**config.mk**
```make
export PLATFORM = ihp-sg13g2
export DESIGN_NAME = bus_sequencer
export DESIGN_NICKNAME = d
export VERILOG_FILES = /design/src/rtl/bus_seq_pkg.sv /design/src/rtl/bus_prio_enc.sv /design/src/rtl/bus_sequencer.sv
export SDC_FILE = /design/constraint.sdc
export NUM_CORES = 1
export LEC_CHECK = 0
export BUFFER_PORTS_ARGS = -buffer_cell sg13g2_buf_4
export CORE_MARGIN = 30
export CORE_UTILIZATION = 47
export DETAILED_ROUTE_END_ITERATION = 10
export GPL_ROUTABILITY_DRIVEN = 1
export PLACE_DENSITY = 0.89
export SYNTH_ARGS = -nofsm -noshare
export SYNTH_HDL_FRONTEND = slang
export SYNTH_SLANG_ARGS = --single-unit
```
**constraint.sdc**
```tcl
create_clock -name clk -period 1.3 [get_ports clk]
set_clock_uncertainty 0.05 [all_clocks]
set_input_delay 0.195 -clock clk [delete_from_list [all_inputs] [get_ports clk]]
set_output_delay 0.195 -clock clk [all_outputs]
set_load 0.01 [all_outputs]
```
**src/rtl/bus_seq_pkg.sv**
```systemverilog
// Shared types and constants for the bus sequencer: FSM states, fixed
// bus-source indices and the select-width helper.
package bus_seq_pkg;

  typedef enum logic [1:0] {
    IDLE = 2'd0,
    RUN  = 2'd1,
    HALT = 2'd2
  } state_t;

  localparam int SRC_AR = 1;
  localparam int SRC_PC = 2;
  localparam int SRC_DR = 3;
  localparam int SRC_AC = 4;
  localparam int SRC_IR = 5;
  localparam int SRC_TR = 6;
  localparam int SRC_M  = 7;

  // A single source still needs a 1-bit select port.
  function automatic int sel_w(input int n);
    return (n < 2) ? 1 : $clog2(n);
  endfunction

endpackage

```
**src/rtl/bus_prio_enc.sv**
```systemverilog
// Highest-set-bit priority encoder for the common-bus select, with an
// optional multi-hot indication (MULTI_EN=0 ties it off).
module bus_prio_enc
  import bus_seq_pkg::*;
#(
  parameter int NUM_SRC  = 8,
  parameter bit MULTI_EN = 1'b0,
  localparam int SEL_W   = sel_w(NUM_SRC)
) (
  input  logic [NUM_SRC-1:0] i_vec,
  output logic [SEL_W-1:0]   o_sel,
  output logic               o_multi
);

  always_comb begin
    o_sel = '0;
    for (int i = 0; i < NUM_SRC; i++) begin
      if (i_vec[i]) o_sel = SEL_W'(i);
    end
  end

  generate
    if (MULTI_EN) begin : g_multi
      // Clearing the lowest set bit leaves something only if two or more were set.
      assign o_multi = |(i_vec & (i_vec - {{(NUM_SRC-1){1'b0}}, 1'b1}));
    end else begin : g_no_multi
      assign o_multi = 1'b0;
    end
  endgenerate

endmodule

```
**src/rtl/bus_sequencer.sv**
```systemverilog
// Sequence counter, timing vector, IR latch and common-bus source select.
// Macro BUS_SEQUENCER_CONFLICT_CHK_EN enables the sticky multi-driver flag.
module bus_sequencer
  import bus_seq_pkg::*;
#(
  parameter int SC_W    = 4,
  parameter int IR_W    = 16,
  parameter int NUM_SRC = 8,
  localparam int NUM_T  = 2**SC_W,
  localparam int SEL_W  = sel_w(NUM_SRC)
) (
  input  logic               clk,
  input  logic               rst,
  input  logic               start,
  input  logic               halt_req,
  input  logic               sc_clr,
  input  logic               int_r,
  input  logic [IR_W-1:0]    ir_in,
  input  logic [NUM_SRC-1:0] ext_req,
  output logic [NUM_T-1:0]   t,
  output logic [7:0]         d,
  output logic               i_flag,
  output logic [NUM_SRC-1:0] bus_src,
  output logic [SEL_W-1:0]   bus_sel,
  output logic               running,
  output logic               sc_wrap,
  output logic               conflict
);

  state_t            r_state;
  logic [SC_W-1:0]   r_sc;
  logic [7:0]        r_d;
  logic              r_i;
  logic              r_wrap;
  logic [NUM_SRC-1:0] w_fixed;
  logic              w_multi;
  logic              w_unused_ir;

  assign w_unused_ir = ^ir_in[IR_W-5:0];

  always_ff @(posedge clk) begin
    if (rst) begin
      r_state <= IDLE;
      r_sc    <= '0;
      r_d     <= '0;
      r_i     <= 1'b0;
      r_wrap  <= 1'b0;
    end else begin
      r_wrap <= 1'b0;
      case (r_state)
        IDLE, HALT: begin
          if (start) begin
            r_state <= RUN;
            r_sc    <= '0;
          end
        end
        RUN: begin
          if (halt_req) begin
            r_state <= HALT;
            r_sc    <= '0;
          end else if (sc_clr) begin
            r_sc <= '0;
          end else begin
            r_sc <= r_sc + SC_W'(1);
            if (r_sc == SC_W'(NUM_T-1)) r_wrap <= 1'b1;
          end
          // Fetch latch at T2 of a normal (non-interrupt) cycle.
          if (!int_r && r_sc == SC_W'(2)) begin
            r_d <= 8'b1 << ir_in[IR_W-2:IR_W-4];
            r_i <= ir_in[IR_W-1];
          end
        end
        default: begin
          r_state <= IDLE;
          r_sc    <= '0;
        end
      endcase
    end
  end

  assign running = (r_state == RUN);
  assign t       = running ? (NUM_T'(1) << r_sc) : '0;
  assign d       = r_d;
  assign i_flag  = r_i;
  assign sc_wrap = r_wrap;

  always_comb begin
    w_fixed         = '0;
    w_fixed[SRC_AR] = (r_d[4] & t[4]) | (r_d[5] & t[5]);
    w_fixed[SRC_PC] = (r_d[5] & t[4]) | t[0];
    w_fixed[SRC_DR] = r_d[6] & t[6];
    w_fixed[SRC_AC] = r_d[3] & t[4];
    w_fixed[SRC_IR] = ~int_r & t[2];
    w_fixed[SRC_TR] = int_r & t[1];
    w_fixed[SRC_M]  = (~int_r & t[1]) | (~r_d[7] & r_i & t[3])
                    | ((r_d[0] | r_d[1] | r_d[2]) & t[4]);
  end

  assign bus_src = w_fixed | ext_req;

`ifdef BUS_SEQUENCER_CONFLICT_CHK_EN
  localparam bit MULTI_EN = 1'b1;
  logic r_conflict;

  always_ff @(posedge clk) begin
    if (rst)                  r_conflict <= 1'b0;
    else if (running && w_multi) r_conflict <= 1'b1;
  end

  assign conflict = r_conflict;
`else
  localparam bit MULTI_EN = 1'b0;
  assign conflict = w_multi;
`endif

  bus_prio_enc #(
    .NUM_SRC  (NUM_SRC),
    .MULTI_EN (MULTI_EN)
  ) u_prio_enc (
    .i_vec   (bus_src),
    .o_sel   (bus_sel),
    .o_multi (w_multi)
  );

endmodule

```
==> qor.txt, run 1 <==
Setup WS post-layout -> -0.206 ns
share of cells above drive strength 1 -> 0.393
most frequent cells in the layout -> buf_4, buf_1, a21oi_1
sw power -> 194 uW
outcome -> finished, violations left
fin. max-slew vios -> 0
max_cap viols -> 0
CP Buf/Inv Count -> 3
Worst Setup Path Type -> reg2out
Iter 0 DRT Violations -> 87
largest net degree at the start of global routing -> 9
Area growth syn-to-layout -> 63.8%
Worst Reg2Reg Path Length in Cells -> 6
Antenna Nets Post-Route -> 0
internal power -> 821 uW
crit path DAT -> 1.26 ns
max-fanout violation count -> 0
clock root buffer -> buf_2
non-filler cells, final -> 257
worst r2r src -> r_sc[2]$_SDFFE_PP0P_
Startpoint Class -> flop
final instance area -> 3400 um^2
Hold Worst Slack -> 0.100 ns
CTS tree -> done
Slowest cell on crit path -> dfrbpq_2
initial antenna violation count -> 0
CP Max Fanout -> 6
final hold viol count -> 0
R2R setup slack -> -0.04 ns
Skew-Pair Late Insertion Delay -> 0.18 ns
Die W -> 126 um
WL final -> 7350 um
global-route wire length before repair -> 9500 um
CTS buffer count -> 5
DR pass1 iterations -> 4
Clock Tree Buf Depth -> 2
violated checks -> setup timing
number of cells on the critical path -> 8
Well Taps -> 0
dpl hpwl -> 5160 um
unrepaired setup endpoints after global routing -> true
fin crit period -> 1.51 ns
# hold bufs at CTS -> 0
GRT Total Usage -> 0.0548
clock slew at reported path FFs -> 0.05 ns
WL per Instance -> 28.6 um
fin crit share -> 1.16
global placer's final weighted congestion -> 0.581
clk sinks -> 16
Logic pwr share -> 0.153
commonest non-fill, non-tap cell in the layout -> buf_4
Synthesis Warnings -> 1
DR DRC count -> 0
max incr delay on CP -> 0.20 ns
Initial Utilization -> 0.491
Least-Margin Pin Slew -> 0.228 ns
Max IR drop VDD -> 0.00474 V
Cell Chain, Critical Path -> or2_2 -> buf_4 -> buf_8 -> nor3_2 -> a21o_1 -> nor2b_1 -> a21o_1 -> buf_4
TNS Setup -> -1.03 ns
switching portion of total power -> 0.191
WP data required -> 1.05 ns
Synth Cell Area -> 2070 um^2
Die Ht -> 126 um
# setup viols final -> 11
hold path endpoint -> r_sc[1]$_SDFFE_PP0P_
FP Rows -> 17
Pwr Total -> 1010 uW
area of placed instances -> 3000 um^2
H-tree lvl count -> 2
CP top delay family -> simple AND/OR/NAND/NOR gates
vias per cell -> 5.94
Rel. slew slack -> 0.909
type of destination of the critical path -> primary output
placed cells -> 230
Pwr Density -> 299 nW/um^2
Final Net Count -> 289
vias in the first global route -> 1395
sequential power share -> 0.662
clock network power share -> 0.185
ANT cells -> 0
Port Buf Inserts -> 53
hold path start -> rst
CP startpoint -> r_sc[3]$_SDFFE_PP0P_
Die Footprint -> 16000 um^2
leakage power total -> 0.0829 uW
R2R Path End -> d[6]$_SDFFE_PP0P_
Synth cell types -> 33
Mapped Cells -> 152
GRT Residual Overflow -> 0
syn_area_per_cell -> 13.6 um^2
Hold WC Path Type -> in2reg
Synth Register Bits -> 16
Worst Hold Path Cells -> 2
detailed-route via count -> 1526
Seq/Total Area, Yosys -> 0.378
IO Count -> 69
FMAX -> 0.664 GHz
core area -> 4230 um^2
==> worst max path at each step <==
stage	slack (ns)	end
after floorplan	0.03	bus_sel[0]
after global placement	0.06	bus_sel[1]
after detailed placement	-0.007	t[11]
after CTS	-0.12	bus_sel[0]
after global routing	-0.28	bus_sel[1]
final	-0.21	bus_sel[0]
==> power groups by stage <==
stage	Combinational, uW	Sequential, uW	Clock, uW
finish	155	672	188
global route	167	672	203
CTS	134	672	184
detailed placement	126	681	0
global placement	122	681	0
floorplan	55.6	680	0
==> final cells by class <==
type / count / area, um^2
Clock buffer: 5 / 45.4
Fill cell: 168 / 829
Inverter: 12 / 72.6
Multi-Input combinational cell: 112 / 1200
Sequential cell: 16 / 791
Tie cell: 17 / 123
Timing Repair Buffer: 95 / 1160
==> sequential cells by signal, summed over array words and instances, names as in the netlist <==
| name | count |
|---|---|
| i_flag | 1 |
| r_sc | 4 |
| d | 8 |
| sc_wrap | 1 |
| r_state | 2 |
==> through the flow <==
stage	setup slack [ns]	utilization
detailed placement	-0.00722	0.711
global placement	0.0570	0.711
CTS	-0.124	0.757
floorplan	0.0347	-
global route	-0.278	0.804
finish	-0.206	0.804
==> routing by layer <==
metal,wire (um),part of all wire,GRT usage
Metal4,232,0.032,0
Metal3,2920,0.40,0.0781
Metal2,4200,0.57,0.149
Metal5,0,0,0
==> Yosys cell counts <==
| library cell | instances | area [um^2] |
|---|---|---|
| nor2b_1 | 7 | 63.5 |
| tielo | 1 | 7.26 |
| nor2_1 | 13 | 94.3 |
| a22oi_1 | 2 | 21.7 |
| and2_1 | 2 | 18.1 |
| o21ai_1 | 9 | 81.6 |
| a21o_1 | 2 | 25.4 |
| tiehi | 1 | 7.26 |
| buf_2 | 2 | 18.1 |
| nand2b_1 | 5 | 45.4 |
| inv_1 | 12 | 65.3 |
| and4_1 | 2 | 29.0 |
| nor4_2 | 2 | 43.5 |
| nand2_1 | 10 | 72.6 |
| or3_1 | 3 | 38.1 |
| buf_8 | 2 | 47.2 |
| nor3_1 | 12 | 109 |
| a21oi_2 | 1 | 14.5 |
| nor4_1 | 8 | 87.1 |
| nor2_2 | 1 | 10.9 |
| dfrbpq_1 | 16 | 784 |
| a221oi_1 | 1 | 14.5 |
| or2_1 | 2 | 18.1 |
| mux2_1 | 1 | 18.1 |
| or3_2 | 2 | 29.0 |
| or4_1 | 1 | 14.5 |
| nand4_1 | 3 | 32.7 |
| or2_2 | 1 | 10.9 |
| a21oi_1 | 17 | 154 |
| buf_1 | 6 | 43.5 |
| nand3_1 | 3 | 27.2 |
| nand3b_1 | 1 | 12.7 |
| nand2b_2 | 1 | 14.5 |
==> timing repair <==
action,4_1_cts,5_1_grt
resized for setup,15,23
setup endpoints to repair,16,30
pin swaps,6,2
setup buffers,12,11
gates cloned,0,0
==> logic make-up after synthesis <==
kind of cell / synth area share
simple gates: 0.372
compound gates: 0.150
flops: 0.378
buf+inv: 0.0840
other cells: 0.00700
mux: 0.00875
Power figures use the tool's default switching activity.
==> run 2: changes to the inputs <==
ABC_AREA = 1   (was default)
CORE_UTILIZATION = 46   (was 47)
PLACE_DENSITY = 0.88   (was 0.89)
==> run 2 against run 1 <==
  * The run still ends with setup timing unresolved
  * Wire length fell by 9.9%
  * Non-clock buffer count shrank 6
  * Die area down 2.2%
==> qor.txt, run 2 <==
outcome -> finished, violations left
violated checks -> setup timing
multi-input combinational cell area -> 1010 um^2 (-16%)
R2R Path End -> d[7]$_SDFFE_PP0P_
Synth Cell Area -> 1950 um^2 (-6.1%)
clock slew at reported path FFs -> 0.05 ns (about the same)
# hold bufs at CTS -> 0 (unchanged)
max incr delay on CP -> 0.23 ns (+0.03 ns)
Sequential cell area -> 793 um^2 (+0.23%)
initial antenna violation count -> 0 (unchanged)
hold path start -> ir_in[14]
dpl hpwl -> 4790 um (-7.1%)
area of placed instances -> 2900 um^2 (-3.3%)
Worst Setup Path Type -> reg2out
global-route wire length before repair -> 8650 um (-8.9%)
Area growth syn-to-layout -> 67.6%
GRT Total Usage -> 0.0520 (-0.00290)
Fill cells -> 174 (+3.6%)
FP Rows -> 17 (unchanged)
routed wl Metal4 -> 315 um (+36%)
ANT cells -> 0 (unchanged)
top area cells in the synthesized netlist -> dfrbpq_1, nor2_1, inv_1, nand2_1, a21oi_1
Slowest cell on crit path -> dfrbpq_2
WP data required -> 1.05 ns (about the same)
IO Count -> 69 (unchanged)
Die Ht -> 125 um (-1.1%)
wire length on Metal3 -> 2830 um (-2.8%)
Well Taps -> 0 (unchanged)
CTS tree -> done
count leader, synth -> inv_1
Pwr Density -> 314 nW/um^2 (+5.2%)
top-area cell type share of the netlist area -> 0.403 (+0.0247)
most frequent cells in the layout -> buf_4, buf_1, inv_1
Hold WC Path Type -> in2reg
area leader, netlist -> dfrbpq_1
Die Footprint -> 15600 um^2 (-2.2%)
Most used DFF post-synth -> dfrbpq_1
Worst Reg2Reg Path Length in Cells -> 9 (+3)
Mapped Cells -> 159 (+4.6%)
vias per cell -> 5.45 (-8.2%)
fin crit share -> 1.14 (-0.0174)
syn_area_per_cell -> 12.2 um^2 (-10%)
Worst Hold Path Cells -> 3 (+1)
Initial Utilization -> 0.468 (-0.0232)
Die W -> 125 um (-1.1%)
final instance area -> 3260 um^2 (-4.0%)
Antenna Nets Post-Route -> 0 (unchanged)
unrepaired setup endpoints after global routing -> true
WL final -> 6620 um (-9.9%)
H-tree lvl count -> 2 (unchanged)
fin crit period -> 1.48 ns (-0.0227 ns)
Clock Tree Buf Depth -> 2 (unchanged)
DR pass1 iterations -> 4 (unchanged)
routed length on Metal2 -> 3470 um (-17%)
max_cap viols -> 0 (unchanged)
FMAX -> 0.674 GHz (+1.5%)
commonest non-fill, non-tap cell in the layout -> buf_4
clock root buffer -> buf_2
clk sinks -> 16 (unchanged)
core area -> 4160 um^2 (-1.5%)
GRT Residual Overflow -> 0 (unchanged)
most frequent CP cell -> nand2_1
Seq/Total Area, Yosys -> 0.403 (+0.0247)
vias in the first global route -> 1279 (-8.3%)
share of cells above drive strength 1 -> 0.402 (+0.00852)
WL per Instance -> 25.1 um (-12%)
top post-synthesis cells by count -> inv_1, nor2_1, nand2_1, dfrbpq_1
Port Buf Inserts -> 53 (unchanged)
CP Max Fanout -> 6 (unchanged)
largest net degree at the start of global routing -> 9 (unchanged)
max reg flops -> 8 (unchanged)
Startpoint Class -> flop
final hold viol count -> 0 (unchanged)
crit path DAT -> 1.24 ns (-0.02 ns)
Iter 0 DRT Violations -> 107 (+23%)
Cell Chain, Critical Path -> inv_1 -> buf_2 -> nand2_1 -> nor3_2 -> nor2_2 -> inv_2 -> nor2_1 -> o21ai_1 -> nand2_1 -> buf_4
R2R setup slack -> 0.07 ns (+0.11 ns)
Final Net Count -> 296 (+2.4%)
# setup viols final -> 16 (+5)
Pwr Total -> 1030 uW (+1.1%)
fin. max-slew vios -> 0 (unchanged)
hold path endpoint -> d[4]$_SDFFE_PP0P_
max-fanout violation count -> 0 (unchanged)
Rel. slew slack -> 0.894 (-0.0150)
DR DRC count -> 0 (unchanged)
Synth cell types -> 25 (-24%)
Skew-Pair Late Insertion Delay -> 0.19 ns (about the same)
Synthesis Warnings -> 1 (unchanged)
Max IR drop VDD -> 0.00380 V (-20%)
worst r2r src -> r_sc[2]$_SDFFE_PP0P_
CTS buffer count -> 5 (unchanged)
Setup WS post-layout -> -0.183 ns (+0.0227 ns)
detailed-route via count -> 1439 (-5.7%)
global placer's final weighted congestion -> 0.598 (+3.0%)
Least-Margin Pin Slew -> 0.266 ns (+0.0376 ns)
leakage power total -> 0.0846 uW (+2.0%)
Synth Register Bits -> 16 (unchanged)
type of destination of the critical path -> primary output
run 2: cell count changes in the layout (fill, tap and decap cells not counted), moves of 3 or more:
cell,previous run,this run
nand4_1,3,0
nor2b_1,7,3
nor3_1,4,8
or3_1,3,0
inv_1,10,22
nor4_1,7,1
nand3_1,3,6
a21oi_1,17,11
nand2_1,7,12
inv_2,1,8
nand2_2,3,10
nor2_1,9,19
run 2: cell type report:
type,instances,share of cell area
Sequential cell,16,0.243
Tie cell,17,0.0378
Multi-Input combinational cell,104,0.308
Clock buffer,5,0.0139
Timing Repair Buffer,89,0.333
Inverter,33,0.0645
run 2: kinds of logic after synthesis:
group	synth area share
flops	0.403
xor+xnor	0.00746
buf+inv	0.126
compound gates	0.139
simple gates	0.318
other cells	0.00746
run 2: metal layers:
layer / track usage / part of all wire
Metal5: 0 / 0
Metal4: 0 / 0.048
Metal3: 0.0823 / 0.43
Metal2: 0.131 / 0.52
run 2: repair_timing:
action	in CTS	in global routing
setup buffers	7	14
resized for setup	11	31
pin swaps	5	10
endpoints found under the setup margin	8	24
run 2: power breakdown:
part | internal (uW) | switching [uW]
combinational | 79.6 | 82.9
sequential | 670 | 2.80
clock | 76.1 | 115
run 2: critical path: cells and delay by family, from the launching register on:
kind / cells / cell delay, ns
simple gates: 5 / 0.43
buf+inv: 4 / 0.31
flops: 1 / 0.23
compound gates: 1 / 0.06
run 2: stage by stage:
step | hold slack [ns] | std cells | util | setup WS (ns) | setup TNS [ns]
6_report | 0.155 | 264 | 0.783 | -0.183 | -1.62
5_1_grt | 0.139 | 264 | 0.783 | -0.291 | -3.17
4_1_cts | 0.153 | 252 | 0.732 | -0.139 | -0.442
3_5_place_dp | 0.252 | 240 | 0.698 | 0.00919 | 0
3_3_place_gp | 0.240 | 240 | 0.698 | 0.0343 | 0
2_1_floorplan | 0.251 | 174 | - | 0.143 | 0
run 2: worst max path at each step:
stage                     slack (ns)  depth (start not counted)          to                     from
after floorplan                 0.14                          9  bus_sel[1]     r_sc[1]$_SDFFE_PP0P_
after global placement          0.03                         13  bus_sel[0]  r_state[1]$_SDFFE_PP0P_
after detailed placement       0.009                         10  bus_sel[1]     r_sc[1]$_SDFFE_PP0P_
after CTS                      -0.14                         13  bus_sel[0]  r_state[1]$_SDFFE_PP0P_
after global routing           -0.29                         12  bus_sel[1]  r_state[1]$_SDFFE_PP0P_
final                          -0.18                         10  bus_sel[1]     r_sc[2]$_SDFFE_PP0P_
==> run 3: changes to the inputs <==
CORE_UTILIZATION = 49   (was 46)
PLACE_DENSITY = 0.93   (was 0.88)
clock period = 1.85 ns   (was 1.3 ns; I/O delays follow)
==> run 3 against run 2 <==
  * The run now ends clean
  * Critical path depth did not move
  * Sequential share of layout area rose by 3.2 points
  * Combinational power fell by 46%
  * Global-route usage fell by 0.17 points
  * Worst setup slack improved by 0.32 ns
  * Clock power fell by 31%
  * Via count fell by 13%
==> qor.txt, run 3 (synthesis gave the netlist of run 2 again) <==
fin crit period -> 1.71 ns
# hold bufs at CTS -> 0 (unchanged)
Pwr Total -> 691 uW (-33%)
# setup viols final -> 0 (-16)
Least-Margin Pin Slew -> 0.228 ns (-0.0377 ns)
commonest non-fill, non-tap cell in the layout -> buf_4
Initial Utilization -> 0.516 (+0.0483)
global placer's final weighted congestion -> 0.595 (-0.60%)
Setup Buffers After CTS -> 0 (-7)
clock root buffer -> buf_2
initial antenna violation count -> 0 (unchanged)
leakage power total -> 0.0814 uW (-3.7%)
Hold WC Path Type -> in2reg
post-CTS sizing -> 0 (-11)
type of destination of the critical path -> primary output
Antenna Nets Post-Route -> 0 (unchanged)
Max IR drop VDD -> 0.00543 V (+43%)
detailed-route via count -> 1257 (-13%)
ANT cells -> 0 (unchanged)
FMAX -> 0.583 GHz
WL per Instance -> 24.0 um (-4.3%)
fin. max-slew vios -> 0 (unchanged)
Worst Setup Path Type -> reg2out
core area -> 3770 um^2 (-9.4%)
largest net degree at the start of global routing -> 9 (unchanged)
max_cap viols -> 0 (unchanged)
Die Footprint -> 15100 um^2 (-3.2%)
GRT Total Usage -> 0.0503 (-0.00166)
outcome -> complete, no violations
Final Net Count -> 263 (-11%)
WL final -> 5540 um (-16%)
Clock Tree Buf Depth -> 2 (unchanged)
H-tree lvl count -> 2 (unchanged)
Die Ht -> 123 um (-1.6%)
FP Rows -> 16 (-1)
unrepaired setup endpoints after global routing -> false
Startpoint Class -> flop
max-fanout violation count -> 0 (unchanged)
vias in the first global route -> 1229 (-3.9%)
crit path DAT -> 1.39 ns (+0.15 ns)
Area growth syn-to-layout -> 46.2%
clock slew at reported path FFs -> 0.05 ns (about the same)
DR DRC count -> 0 (unchanged)
Well Taps -> 0 (unchanged)
GRT Residual Overflow -> 0 (unchanged)
IO Count -> 69 (unchanged)
clk sinks -> 16 (unchanged)
TNS Setup -> 0 ns (+1.62 ns)
Skew-Pair Late Insertion Delay -> 0.19 ns (about the same)
Die W -> 123 um (-1.6%)
share of cells above drive strength 1 -> 0.294 (-0.107)
dpl hpwl -> 4790 um (unchanged)
most frequent cells in the layout -> buf_4, inv_1, nor2_1
final hold viol count -> 0 (unchanged)
CTS tree -> done
fin crit share -> 0.926
vias per cell -> 5.44 (-0.17%)
max reg flops -> 8 (unchanged)
WP data required -> 1.52 ns (+0.47 ns)
global-route wire length before repair -> 8340 um (-3.6%)
CP Max Fanout -> 6 (unchanged)
DR pass1 iterations -> 4 (unchanged)
Port Buf Inserts -> 53 (unchanged)
CTS buffer count -> 5 (unchanged)
Pwr Density -> 243 nW/um^2 (-23%)
Rel. slew slack -> 0.909 (+0.0150)
Fill cells -> 168 (-3.4%)
Iter 0 DRT Violations -> 109 (+1.9%)
## run 3: worst max-delay path, stage by stage, from the launching register on
cell and delay, ns:
dfrbpq_1 0.24, inv_1 0.13, nand3_1 0.09, nor2_2 0.09, o21ai_1 0.05, nand2b_1 0.08, nor3_1 0.17, inv_1 0.10
nor2_1 0.10, nand2_1 0.07, buf_4 0.09
## run 3: per-stage QoR
stage	std cells	utilization	instance area [um^2]	setup WS, ns	hold WS [ns]
finish	231	0.754	2850	0.136	0.239
global route	231	0.754	2850	0.0144	0.237
CTS	231	0.754	2850	0.167	0.231
detailed placement	226	0.742	2800	0.391	0.249
global placement	226	0.742	2800	0.441	0.247
floorplan	174	-	2060	0.610	0.251
## run 3: final cells by class
class	count	area [um^2]	area share
multi-input cells	104	904	0.317
clock buffers	5	45.4	0.0159
tie cells	17	123	0.0433
flip-flops and latches	16	784	0.275
repair buffers	56	791	0.278
inverters	33	200	0.0701
## run 3: layer usage
layer   GRT usage  wire [um]  part of all wire
Metal3     0.0812       2600              0.47
Metal2      0.125       2780              0.50
Metal4          0        160             0.029
Metal5          0          0                 0
## run 3: final timing paths
kind	from	end	slack (ns)	cells after the start
max	r_sc[0]$_SDFFE_PP0P_	bus_sel[2]	0.14	10
min	ir_in[14]	d[4]$_SDFFE_PP0P_	0.24	3
min reg2reg	d[1]$_SDFFE_PP0P_	d[1]$_SDFFE_PP0P_	0.27	2
max reg2reg	r_sc[1]$_SDFFE_PP0P_	d[2]$_SDFFE_PP0P_	0.51	8
## run 3: power by group
group	switching [uW]	internal, uW
clock	77.3	53.5
sequential	2.12	469
combinational	46.2	42.0
total	126	565
